### src/rtl/l1t_pkg.sv
// Shared definitions for the l1_trigger_mc block: FSM state encodings and width helpers.
package l1t_pkg;

    localparam logic [1:0] ST_IDLE   = 2'd0;
    localparam logic [1:0] ST_ACCUM  = 2'd1;
    localparam logic [1:0] ST_DECIDE = 2'd2;

    function automatic int clog2(input int n);
        int r;
        int v;
        r = 0;
        v = n - 1;
        while (v > 0) begin
            r = r + 1;
            v = v >> 1;
        end
        return r;
    endfunction

    // Counter width that never collapses to zero bits.
    function automatic int cnt_width(input int n);
        return (clog2(n) > 0) ? clog2(n) : 1;
    endfunction

    // Wide enough that the sum of CH ReLU terms can never overflow.
    function automatic int acc_width(input int w, input int ch);
        return 2 * w + 2 + clog2(ch);
    endfunction

endpackage

### src/rtl/l1t_channel_mac.sv
// Combinational per-channel score: max(0, WE*energy + WI*isol + BIAS), all signed,
// returned as an unsigned ACC_W-bit term.
module l1t_channel_mac
    import l1t_pkg::*;
#(
    parameter int W     = 8,
    parameter int WE    = 2,
    parameter int WI    = 1,
    parameter int BIAS  = -64,
    parameter int ACC_W = acc_width(W, 1)
) (
    input  logic [W-1:0]     energy,
    input  logic [W-1:0]     isol,
    output logic [ACC_W-1:0] s
);

    function automatic logic signed [ACC_W-1:0] sext(input logic [W-1:0] v);
        return {{(ACC_W - W){v[W-1]}}, v};
    endfunction

    // Weights are W-bit signed quantities; the bias is sign-extended from its full value.
    localparam logic signed [ACC_W-1:0] WE_X   = sext(W'(WE));
    localparam logic signed [ACC_W-1:0] WI_X   = sext(W'(WI));
    localparam logic signed [ACC_W-1:0] BIAS_X = ACC_W'(BIAS);

    logic signed [ACC_W-1:0] energy_x;
    logic signed [ACC_W-1:0] isol_x;
    logic signed [ACC_W-1:0] term;

    assign energy_x = sext(energy);
    assign isol_x   = sext(isol);
    assign term     = energy_x * WE_X + isol_x * WI_X + BIAS_X;
    assign s        = term[ACC_W-1] ? '0 : term;

endmodule

### src/rtl/l1_trigger_mc.sv
// Multi-channel L1 trigger: one shared MAC scores CH channels serially, sums and thresholds.
// Optional prescaler on non-vetoed passes is compiled in with `define L1T_PRESCALE_EN.
module l1_trigger_mc
    import l1t_pkg::*;
#(
    parameter int W        = 8,
    parameter int CH       = 4,
    parameter int WE       = 2,
    parameter int WI       = 1,
    parameter int BIAS     = -64,
    parameter int THRESH   = 200,
    parameter int HOLDOFF  = 8,
    parameter int PRESCALE = 1,
    localparam int ACC_W   = acc_width(W, CH)
) (
    input  logic              clk,
    input  logic              rst,
    input  logic              in_valid,
    output logic              in_ready,
    input  logic [CH*W-1:0]   energy,
    input  logic [CH*W-1:0]   isol,
    output logic              dec_valid,
    output logic              trigger,
    output logic              vetoed,
    output logic [ACC_W-1:0]  score
);

    localparam int IDX_W = cnt_width(CH);
    localparam int HO_W  = cnt_width(HOLDOFF + 1);
    localparam logic [IDX_W-1:0] LAST_IDX  = IDX_W'(CH - 1);
    localparam logic [ACC_W-1:0] THRESH_X  = ACC_W'(THRESH);
    localparam logic [HO_W-1:0]  HOLDOFF_X = HO_W'(HOLDOFF);

    logic [1:0]       state;
    logic [IDX_W-1:0] ch_idx;
    logic [ACC_W-1:0] acc;
    logic [ACC_W-1:0] s_sel;
    logic [HO_W-1:0]  holdoff_cnt;
    logic [CH*W-1:0]  energy_q;
    logic [CH*W-1:0]  isol_q;
    logic             pass;
    logic             hold_busy;

    l1t_channel_mac #(
        .W     (W),
        .WE    (WE),
        .WI    (WI),
        .BIAS  (BIAS),
        .ACC_W (ACC_W)
    ) u_mac (
        .energy (energy_q[ch_idx*W +: W]),
        .isol   (isol_q[ch_idx*W +: W]),
        .s      (s_sel)
    );

    assign in_ready  = (state == ST_IDLE) && !rst;
    assign dec_valid = (state == ST_DECIDE) && !rst;
    assign pass      = acc >= THRESH_X;
    assign hold_busy = holdoff_cnt != '0;
    assign vetoed    = dec_valid && pass && hold_busy;
    assign score     = dec_valid ? acc : '0;

`ifdef L1T_PRESCALE_EN
    localparam int PS_W = cnt_width(PRESCALE);
    localparam logic [PS_W-1:0] PS_LAST = PS_W'(PRESCALE - 1);

    logic [PS_W-1:0] presc_cnt;
    logic            eligible;

    assign eligible = dec_valid && pass && !hold_busy;
    assign trigger  = eligible && (presc_cnt == PS_LAST);

    always_ff @(posedge clk) begin
        if (rst) begin
            presc_cnt <= '0;
        end else if (eligible) begin
            presc_cnt <= (presc_cnt == PS_LAST) ? '0 : presc_cnt + 1'b1;
        end
    end
`else
    // Keeps PRESCALE referenced when prescaling is compiled out.
    logic unused_prescale;
    assign unused_prescale = ^PRESCALE;
    assign trigger         = dec_valid && pass && !hold_busy;
`endif

    // Holdoff runs independently of the FSM; a veto does not reload it.
    always_ff @(posedge clk) begin
        if (rst) begin
            holdoff_cnt <= '0;
        end else if (trigger) begin
            holdoff_cnt <= HOLDOFF_X;
        end else if (hold_busy) begin
            holdoff_cnt <= holdoff_cnt - 1'b1;
        end
    end

    // NOTE: sequential state uses <= so every register samples pre-edge values.
    always_ff @(posedge clk) begin
        if (rst) begin
            state  <= ST_IDLE;
            ch_idx <= '0;
            acc    <= '0;
        end else begin
            case (state)
                ST_IDLE: begin
                    if (in_valid) begin
                        state  <= ST_ACCUM;
                        ch_idx <= '0;
                        acc    <= '0;
                    end
                end
                ST_ACCUM: begin
                    acc <= acc + s_sel;
                    if (ch_idx == LAST_IDX) begin
                        ch_idx <= '0;
                        state  <= ST_DECIDE;
                    end else begin
                        ch_idx <= ch_idx + 1'b1;
                    end
                end
                ST_DECIDE: state <= ST_IDLE;
                default:   state <= ST_IDLE;
            endcase
        end
    end

    // NOTE: sample registers carry no reset; they are always loaded before the FSM reads them.
    always_ff @(posedge clk) begin
        if (state == ST_IDLE && in_valid) begin
            energy_q <= energy;
            isol_q   <= isol;
        end
    end

endmodule

### config.mk
export PLATFORM = ihp-sg13g2
export DESIGN_NAME = l1_trigger_mc
export DESIGN_NICKNAME = d
export VERILOG_FILES = /design/src/rtl/l1t_pkg.sv /design/src/rtl/l1t_channel_mac.sv /design/src/rtl/l1_trigger_mc.sv
export SDC_FILE = /design/constraint.sdc
export NUM_CORES = 1
export LEC_CHECK = 0
export BUFFER_PORTS_ARGS = -buffer_cell sg13g2_buf_2
export CAP_MARGIN = 40
export CORE_ASPECT_RATIO = 0.7
export CORE_MARGIN = 20
export CORE_UTILIZATION = 40
export CTS_CLUSTER_SIZE = 7
export DETAILED_ROUTE_END_ITERATION = 6
export PLACE_DENSITY = 0.6
export SYNTH_ARGS = -nofsm -noshare
export SYNTH_HDL_FRONTEND = slang
export SYNTH_SLANG_ARGS = --single-unit
### constraint.sdc
create_clock -name clk -period 4.48 [get_ports clk]
set_input_delay 0.224 -clock clk [delete_from_list [all_inputs] [get_ports clk]]
set_output_delay 0.224 -clock clk [all_outputs]
set_load 0.1 [all_outputs]
==> results.md, run 1 <==
- WP buf/inv: 2
- Startpoint Class: flip-flop
- Critical path's largest stage delay: roughly 0.42 ns
- CP required: approximately 4.7 ns
- PD cells: ~210 mW/mm^2
- Post-route ant nets: 0
- Vias per cell: around 5.7
- Crit end category: flip-flop
- Synth unique cells: 34
- Total grt overflow: 0
- Area delta synth->final: 21.2%
- RD Place Congestion: between 0.5 and 0.6
- TNS Setup: 0 ns
- Cts hold-fix bufs: 0
- Final slew viol count: 0
- Clk slew on worst S/H paths: about 0.030 ns
- Max-fanout violation count: 1
- Post-layout instance area: between 0.01 and 0.015 sq mm
- # resized after CTS: 0
- Crit Path Max Fanout: 8
- Core Rows: 33
- Synth Instances: between 500 and 600
- Number of global-route vias before repair: between 4,000 and 5,000
- Crit path DAT: roughly 3.6 ns
- Family with the most delay on the worst path: compound AO/OA/AOI/OAI gates
- Worst hold path type: primary input to flip-flop
- Clock Skew: 0.00457 ns
- H-tree levels: 4
- TritonCTS clock tree: built
- Fin cells: approximately 700
- LEAKAGE: 780 nW
- Status: complete, but fails checks
- DRT Pass-1 Iters: 4
- Synth top area cells: dfrbpq_1 (46%), mux2_1 (13%), mux4_1 (6.3%), nor2_1 (3.4%), and2_1 (3.4%)
- Clock root buffer master: buf_8
- Min cycle time layout: ~3.5 ns
- I/O pin count: between 90 and 100
- Die ar.: approximately 0.039 sq mm
- Max Cap Viol: 0
- Slowest cell on the critical path: mux4_1
- Worst relative slew slack: ~84%
- Seq/Total Area, Yosys: between 40% and 50%
- Filler cell count: between 1,000 and 1,500
- Antenna violations before repair: 0
- Drt wl/cell: 25.8 um
- Leading area contributor after synthesis: dfrbpq_1
- First-pass GRT wire length: 29.0 mm
- Die extent in x: between 200 and 250 um
- Mean Syn Cell Area: roughly 18 sq um
- Most used cell, CP: o21ai_1
- Die Y: around 170 um
- Final setup fails: 0
- RSZ-0062 raised after global routing: false
- Endpoints failing hold: 0
- Synth Cell Area: approximately 0.0097 sq mm
- Gr usage total: roughly 6.6%
- VDD IR max: a little under 6 mV
- Buffers on Ports: 90
- DR vias: 4,105
- Worst Path Class, Setup: flip-flop to flip-flop
- Diode count: 0
- Violations in the final reports: fanout limit
- DR WL Metal3: ~8.6 mm
- Top FF cell, synth: dfrbpq_1
- Fin crit share: 77.3%
- Worst path cell trace: buf_1 -> buf_1 -> mux4_1 -> o21ai_1 -> o21ai_1 -> xnor2_1 -> a221oi_1 -> nor2_1 -> a221oi_1 -> a21oi_2 -> o21ai_1 -> or4_1 -> nand3_1
- Detailed Route WL: roughly 19 mm
- Worst Max-Slew Pin Slew: 0.410 ns
- HPWL Detailed: about 15 mm
- Post-CTS Setup Inserts: 0
- Share of cells above drive strength 1: roughly 15%
- Yosys warning total: 1
- Final Power: roughly 2.5 mW
- Top achievable clock speed: 0.289 GHz
- Metal4 WL: around 220 um
- Largest net degree at the start of global routing: 17
- Wl on Metal2: 9.80 mm
- Iter 0 DRT Violations: 231
- CTS buffer count: 17
- Tapcells: 0
- Synth Register Bits: between 90 and 100
- Starting Density: roughly two fifths
- Placed cell areas: roughly 0.011 sq mm
- Clock Path Buffers: 2
- Yosys top cell area share: a little under half
- Worst skew pair latency: 0.29 ns
- Core area: approximately 0.023 sq mm
- DRC errors left: 0
- Placed cell count: between 600 and 700
- Final #Nets: roughly 800
- CTS Sinks: 92
[cell usage after synthesis, types with 13 or more instances]
master / count
dfrbpq_1: 92
mux2_1: 68
nor2_1: 46
and2_1: 36
o21ai_1: 35
buf_1: 30
a21oi_1: 24
nand2_1: 24
xnor2_1: 18
mux4_1: 16
nor3_1: 13
[area by class of cell]
cell class / instances / area, sq um / share of cell area [%]
Clock buffer: 17 / 749 / 6.34
Clock inverter: 4 / 21.8 / 0.184
Inverter: 10 / 54.4 / 0.461
Multi-Input combinational cell: 383 / 4770 / 40.4
Sequential cell: 92 / 4510 / 38.1
Tie cell: 92 / 668 / 5.65
Timing Repair Buffer: 122 / 1050 / 8.87
[sequential cells by signal, summed over array words and instances (netlist names)]
register	count
state	2
isol_q	32
energy_q	32
ch_idx	2
acc	20
holdoff_cnt	4
[placed cells by master, fill, tap and decap left out, types with 18 or more instances in the layout]
master / Yosys / layout
mux2_1: 68 / 68
buf_1: 30 / 32
xnor2_1: 18 / 18
tiehi: 1 / 92
nand2_1: 24 / 24
buf_2: 3 / 90
dfrbpq_1: 92 / 92
nor2_1: 46 / 46
o21ai_1: 35 / 35
and2_1: 36 / 36
a21oi_1: 24 / 24
[cell families (layout without fill, tap and decap cells)]
kind of cell | after synthesis | in the layout | synth area share [%]
xor+xnor | 20 | 20 | 2.98
buf+inv | 51 | 153 | 4.77
flops | 92 | 92 | 46.2
compound gates | 89 | 89 | 9.44
mux | 84 | 84 | 18.9
other cells | 1 | 92 | 0.0745
simple gates | 190 | 190 | 17.6
[per-layer routing]
metal   up-vias  global-route usage [%]  share of wire (%)
Metal1     2242                       -                  -
Metal2     1817                    15.7                 53
Metal3       46                    11.1                 46
Metal4        0                       0                1.2
Metal5        -                       0                  0
[power by group]
group          internal, mW  total, mW  switching, mW
Sequential             1.22       1.27         0.0486
Combinational         0.207      0.439          0.231
Clock                 0.537      0.798          0.261
[worst register-to-register path: cells and delay by family, from the launching register on]
family | cells | stage delay [ns]
AND/OR/NAND/NOR | 3 | 0.38
multiplexers | 1 | 0.42
AO/OA/AOI/OAI | 6 | 1.32
buffers and inverters | 2 | 0.66
XOR/XNOR | 1 | 0.19
flip-flops | 1 | 0.36
[final timing paths]
path                                  endpoint  cells past startpoint  slack [ns]            from
worst min register to register  holdoff_cnt[0]                      1        0.30  holdoff_cnt[0]
worst min-delay path                 isol_q[2]                      2        0.12         isol[2]
worst max-delay path                   acc[17]                     13        1.02       ch_idx[0]
worst max register to register         acc[17]                     13        1.02       ch_idx[0]
[through the flow]
step | utilization [%] | setup WS, ns | hold WS, ns
finish | 50.9 | 1.02 | 0.120
global route | 50.9 | 0.735 | 0.0926
CTS | 50.9 | 1.02 | 0.0897
detailed placement | 47.5 | 1.04 | 0.297
global placement | 47.5 | 1.18 | 0.281
floorplan | - | 2.13 | 0.263
(Power assumes the default switching activity.)
==> run 2: changes to the inputs <==
==> constraint.sdc (replaced) <==
create_clock -name clk -period 3.27 [get_ports clk]
set_input_delay 0.1635 -clock clk [delete_from_list [all_inputs] [get_ports clk]]
set_output_delay 0.1635 -clock clk [all_outputs]
set_load 0.1 [all_outputs]
==> results.md, run 2 (synthesis gave the netlist of run 1 again) <==
- Vias per cell: 5.66 (-0.75%)
- Worst skew pair latency: 0.30 ns (about the same)
- DR vias: 4,091 (-0.34%)
- Worst Path Class, Setup: flip-flop to flip-flop
- Total grt overflow: 0 (unchanged)
- Violations in the final reports: fanout limit
- Cts hold-fix bufs: 0 (unchanged)
- Die extent in x: 227 um (unchanged)
- Top achievable clock speed: 0.340 GHz (+18%)
- Post-CTS Setup Inserts: 0 (unchanged)
- Most frequent cells in the layout: dfrbpq_1 (92), tiehi (92), buf_2 (90)
- CTS buffer count: 17 (unchanged)
- CTS Sinks: 92 (unchanged)
- Final slew viol count: 0 (unchanged)
- Top Registers: energy_q: 32 flops, isol_q: 32 flops, acc: 20 flops
- First-pass GRT wire length: 28.9 mm (-0.50%)
- Antenna violations before repair: 0 (unchanged)
- # resized after CTS: 0 (unchanged)
- Clock root buffer master: buf_8
- RSZ-0062 raised after global routing: false
- Area delta synth->final: 21.6%
- Share of cells above drive strength 1: 15.5% (+0.21 points)
- Worst hold path type: primary input to flip-flop
- Reg2reg setup slack: 0.33 ns (-0.69 ns)
- Endpoints failing hold: 0 (unchanged)
- Core Rows: 33 (unchanged)
- Beginning of the critical path: ch_idx[0]
- WP buf/inv: 4 (+2)
- Min cycle time layout: 2.94 ns (-0.522 ns)
- Filler cell count: 1,314 (-1.4%)
- Reg2reg end: acc[18]
- Buffers on Ports: 90 (unchanged)
- Die Y: 171 um (unchanged)
- Iter 0 DRT Violations: 156 (-32%)
- Max Cap Viol: 0 (unchanged)
- Crit Path Max Fanout: 8 (unchanged)
- R2R cell count: 15 (+2)
- Core area: 0.0232 sq mm (unchanged)
- Critical path depth in cells: 15 (+2)
- DRC errors left: 0 (unchanged)
- RR Startpoint: ch_idx[0]
- TNS Setup: 0 ns (unchanged)
- TritonCTS clock tree: built
- Largest net degree at the start of global routing: 17 (unchanged)
- Detailed Route WL: 18.5 mm (-0.41%)
- Diode count: 0 (unchanged)
- Worst relative slew slack: 84.9% (+1.3 points)
- Clk slew on worst S/H paths: 0.03 ns (about the same)
- Clock Path Buffers: 2 (unchanged)
- Status: complete, but fails checks
- RD Place Congestion: 0.512 (+1.0%)
- Startpoint Class: flip-flop
- Slowest cell on the critical path: dfrbpq_1
- Crit path to: acc[18]
- VDD IR max: 10.9 mV (+85%)
- LEAKAGE: 781 nW (+0.20%)
- Die ar.: 0.0387 sq mm (unchanged)
- Final setup fails: 0 (unchanged)
- Fin crit share: 89.9% (+13 points)
- Max-fanout violation count: 1 (unchanged)
- DR WL Metal3: 8.45 mm (-1.3%)
- HPWL Detailed: 14.9 mm (about the same)
- Crit path DAT: 3.12 ns (-0.51 ns)
- Family with the most delay on the worst path: buffers and inverters
- Crit end category: flip-flop
- Drt wl/cell: 25.6 um (-0.83%)
- Wl on Metal2: 9.91 mm (+1.2%)
- PD cells: 288 mW/mm^2 (+36%)
- H-tree levels: 4 (unchanged)
- Starting Density: 42.0% (unchanged)
- Final Power: 3.41 mW (+36%)
- DRT Pass-1 Iters: 4 (unchanged)
- Critical path's largest stage delay: 0.35 ns (-0.07 ns)
- I/O pin count: 91 (unchanged)
- Tapcells: 0 (unchanged)
- Final #Nets: 788 (+0.38%)
- Gr usage total: 6.54% (-0.015 points)
- Clock Skew: 0.00798 ns (+0.00341 ns)
- Worst Max-Slew Pin Slew: 0.379 ns (-0.0318 ns)
- Worst path cell trace: buf_4 -> mux4_1 -> buf_1 -> xnor2_1 -> nand2b_1 -> and3_1 -> a21o_1 -> buf_1 -> a21o_1 -> a221oi_1 -> and3_1 -> o21ai_1 -> buf_4 -> nor3_2 -> mux2_1
- Post-route ant nets: 0 (unchanged)
- CP required: 3.45 ns (-1.20 ns)
- Number of global-route vias before repair: 4,324 (-0.23%)
- Metal4 WL: 141 um (-36%)
-- run 2: power breakdown --
part | switching, mW | internal [mW]
sequential | 0.0689 | 1.67
clock | 0.346 | 0.735
combinational | 0.308 | 0.285
-- run 2: worst min path at each step --
| stage | start | end | slack, ns | depth (start not counted) |
|---|---|---|---|---|
| 2_1_floorplan | holdoff_cnt[0] | holdoff_cnt[0] | 0.26 | 1 |
| 3_3_place_gp | holdoff_cnt[0] | holdoff_cnt[0] | 0.28 | 1 |
| 3_5_place_dp | holdoff_cnt[0] | holdoff_cnt[0] | 0.28 | 1 |
| 4_1_cts | rst | acc[2] | 0.03 | 2 |
| 5_1_grt | rst | acc[2] | 0.01 | 2 |
| 6_report | rst | acc[2] | 0.03 | 2 |
-- run 2: worst register-to-register path, delay by kind of cell, from the launching register on --
kind / cells / stage delay, ns
AOI/OAI and AO/OA: 4 / 0.63
xor gates and xnor gates: 1 / 0.18
muxes: 2 / 0.50
DFF: 1 / 0.35
and+or+nand+nor: 4 / 0.51
buffers and inverters: 4 / 0.66
-- run 2: metrics by stage --
step / hold slack [ns] / worst slack [ns] / area (sq um) / utilization (%) / instances
final: 0.0334 / 0.331 / 11900 / 51.0 / 723
after global routing: 0.0134 / 0.0880 / 11900 / 51.0 / 723
after CTS: 0.0288 / 0.206 / 11800 / 51.0 / 722
after detailed placement: 0.284 / 0.218 / 11100 / 47.6 / 701
after global placement: 0.280 / 0.357 / 11100 / 47.6 / 701
after floorplan: 0.263 / 0.923 / 10400 / - / 618
-- run 2: layer usage --
| metal | part of all wire [%] | GRT usage, % |
|---|---|---|
| Metal5 | 0 | 0 |
| Metal4 | 0.76 | 0 |
| Metal3 | 46 | 11.0 |
| Metal2 | 54 | 15.7 |
-- run 2: final cells by class --
class | instances | area, sq um | area share, %
Clock buffer | 17 | 749 | 6.32
Clock inverter | 4 | 21.8 | 0.184
Inverter | 10 | 54.4 | 0.459
Multi-Input combinational cell | 383 | 4770 | 40.2
Sequential cell | 92 | 4510 | 38.0
Tie cell | 92 | 668 | 5.63
Timing Repair Buffer | 125 | 1090 | 9.15
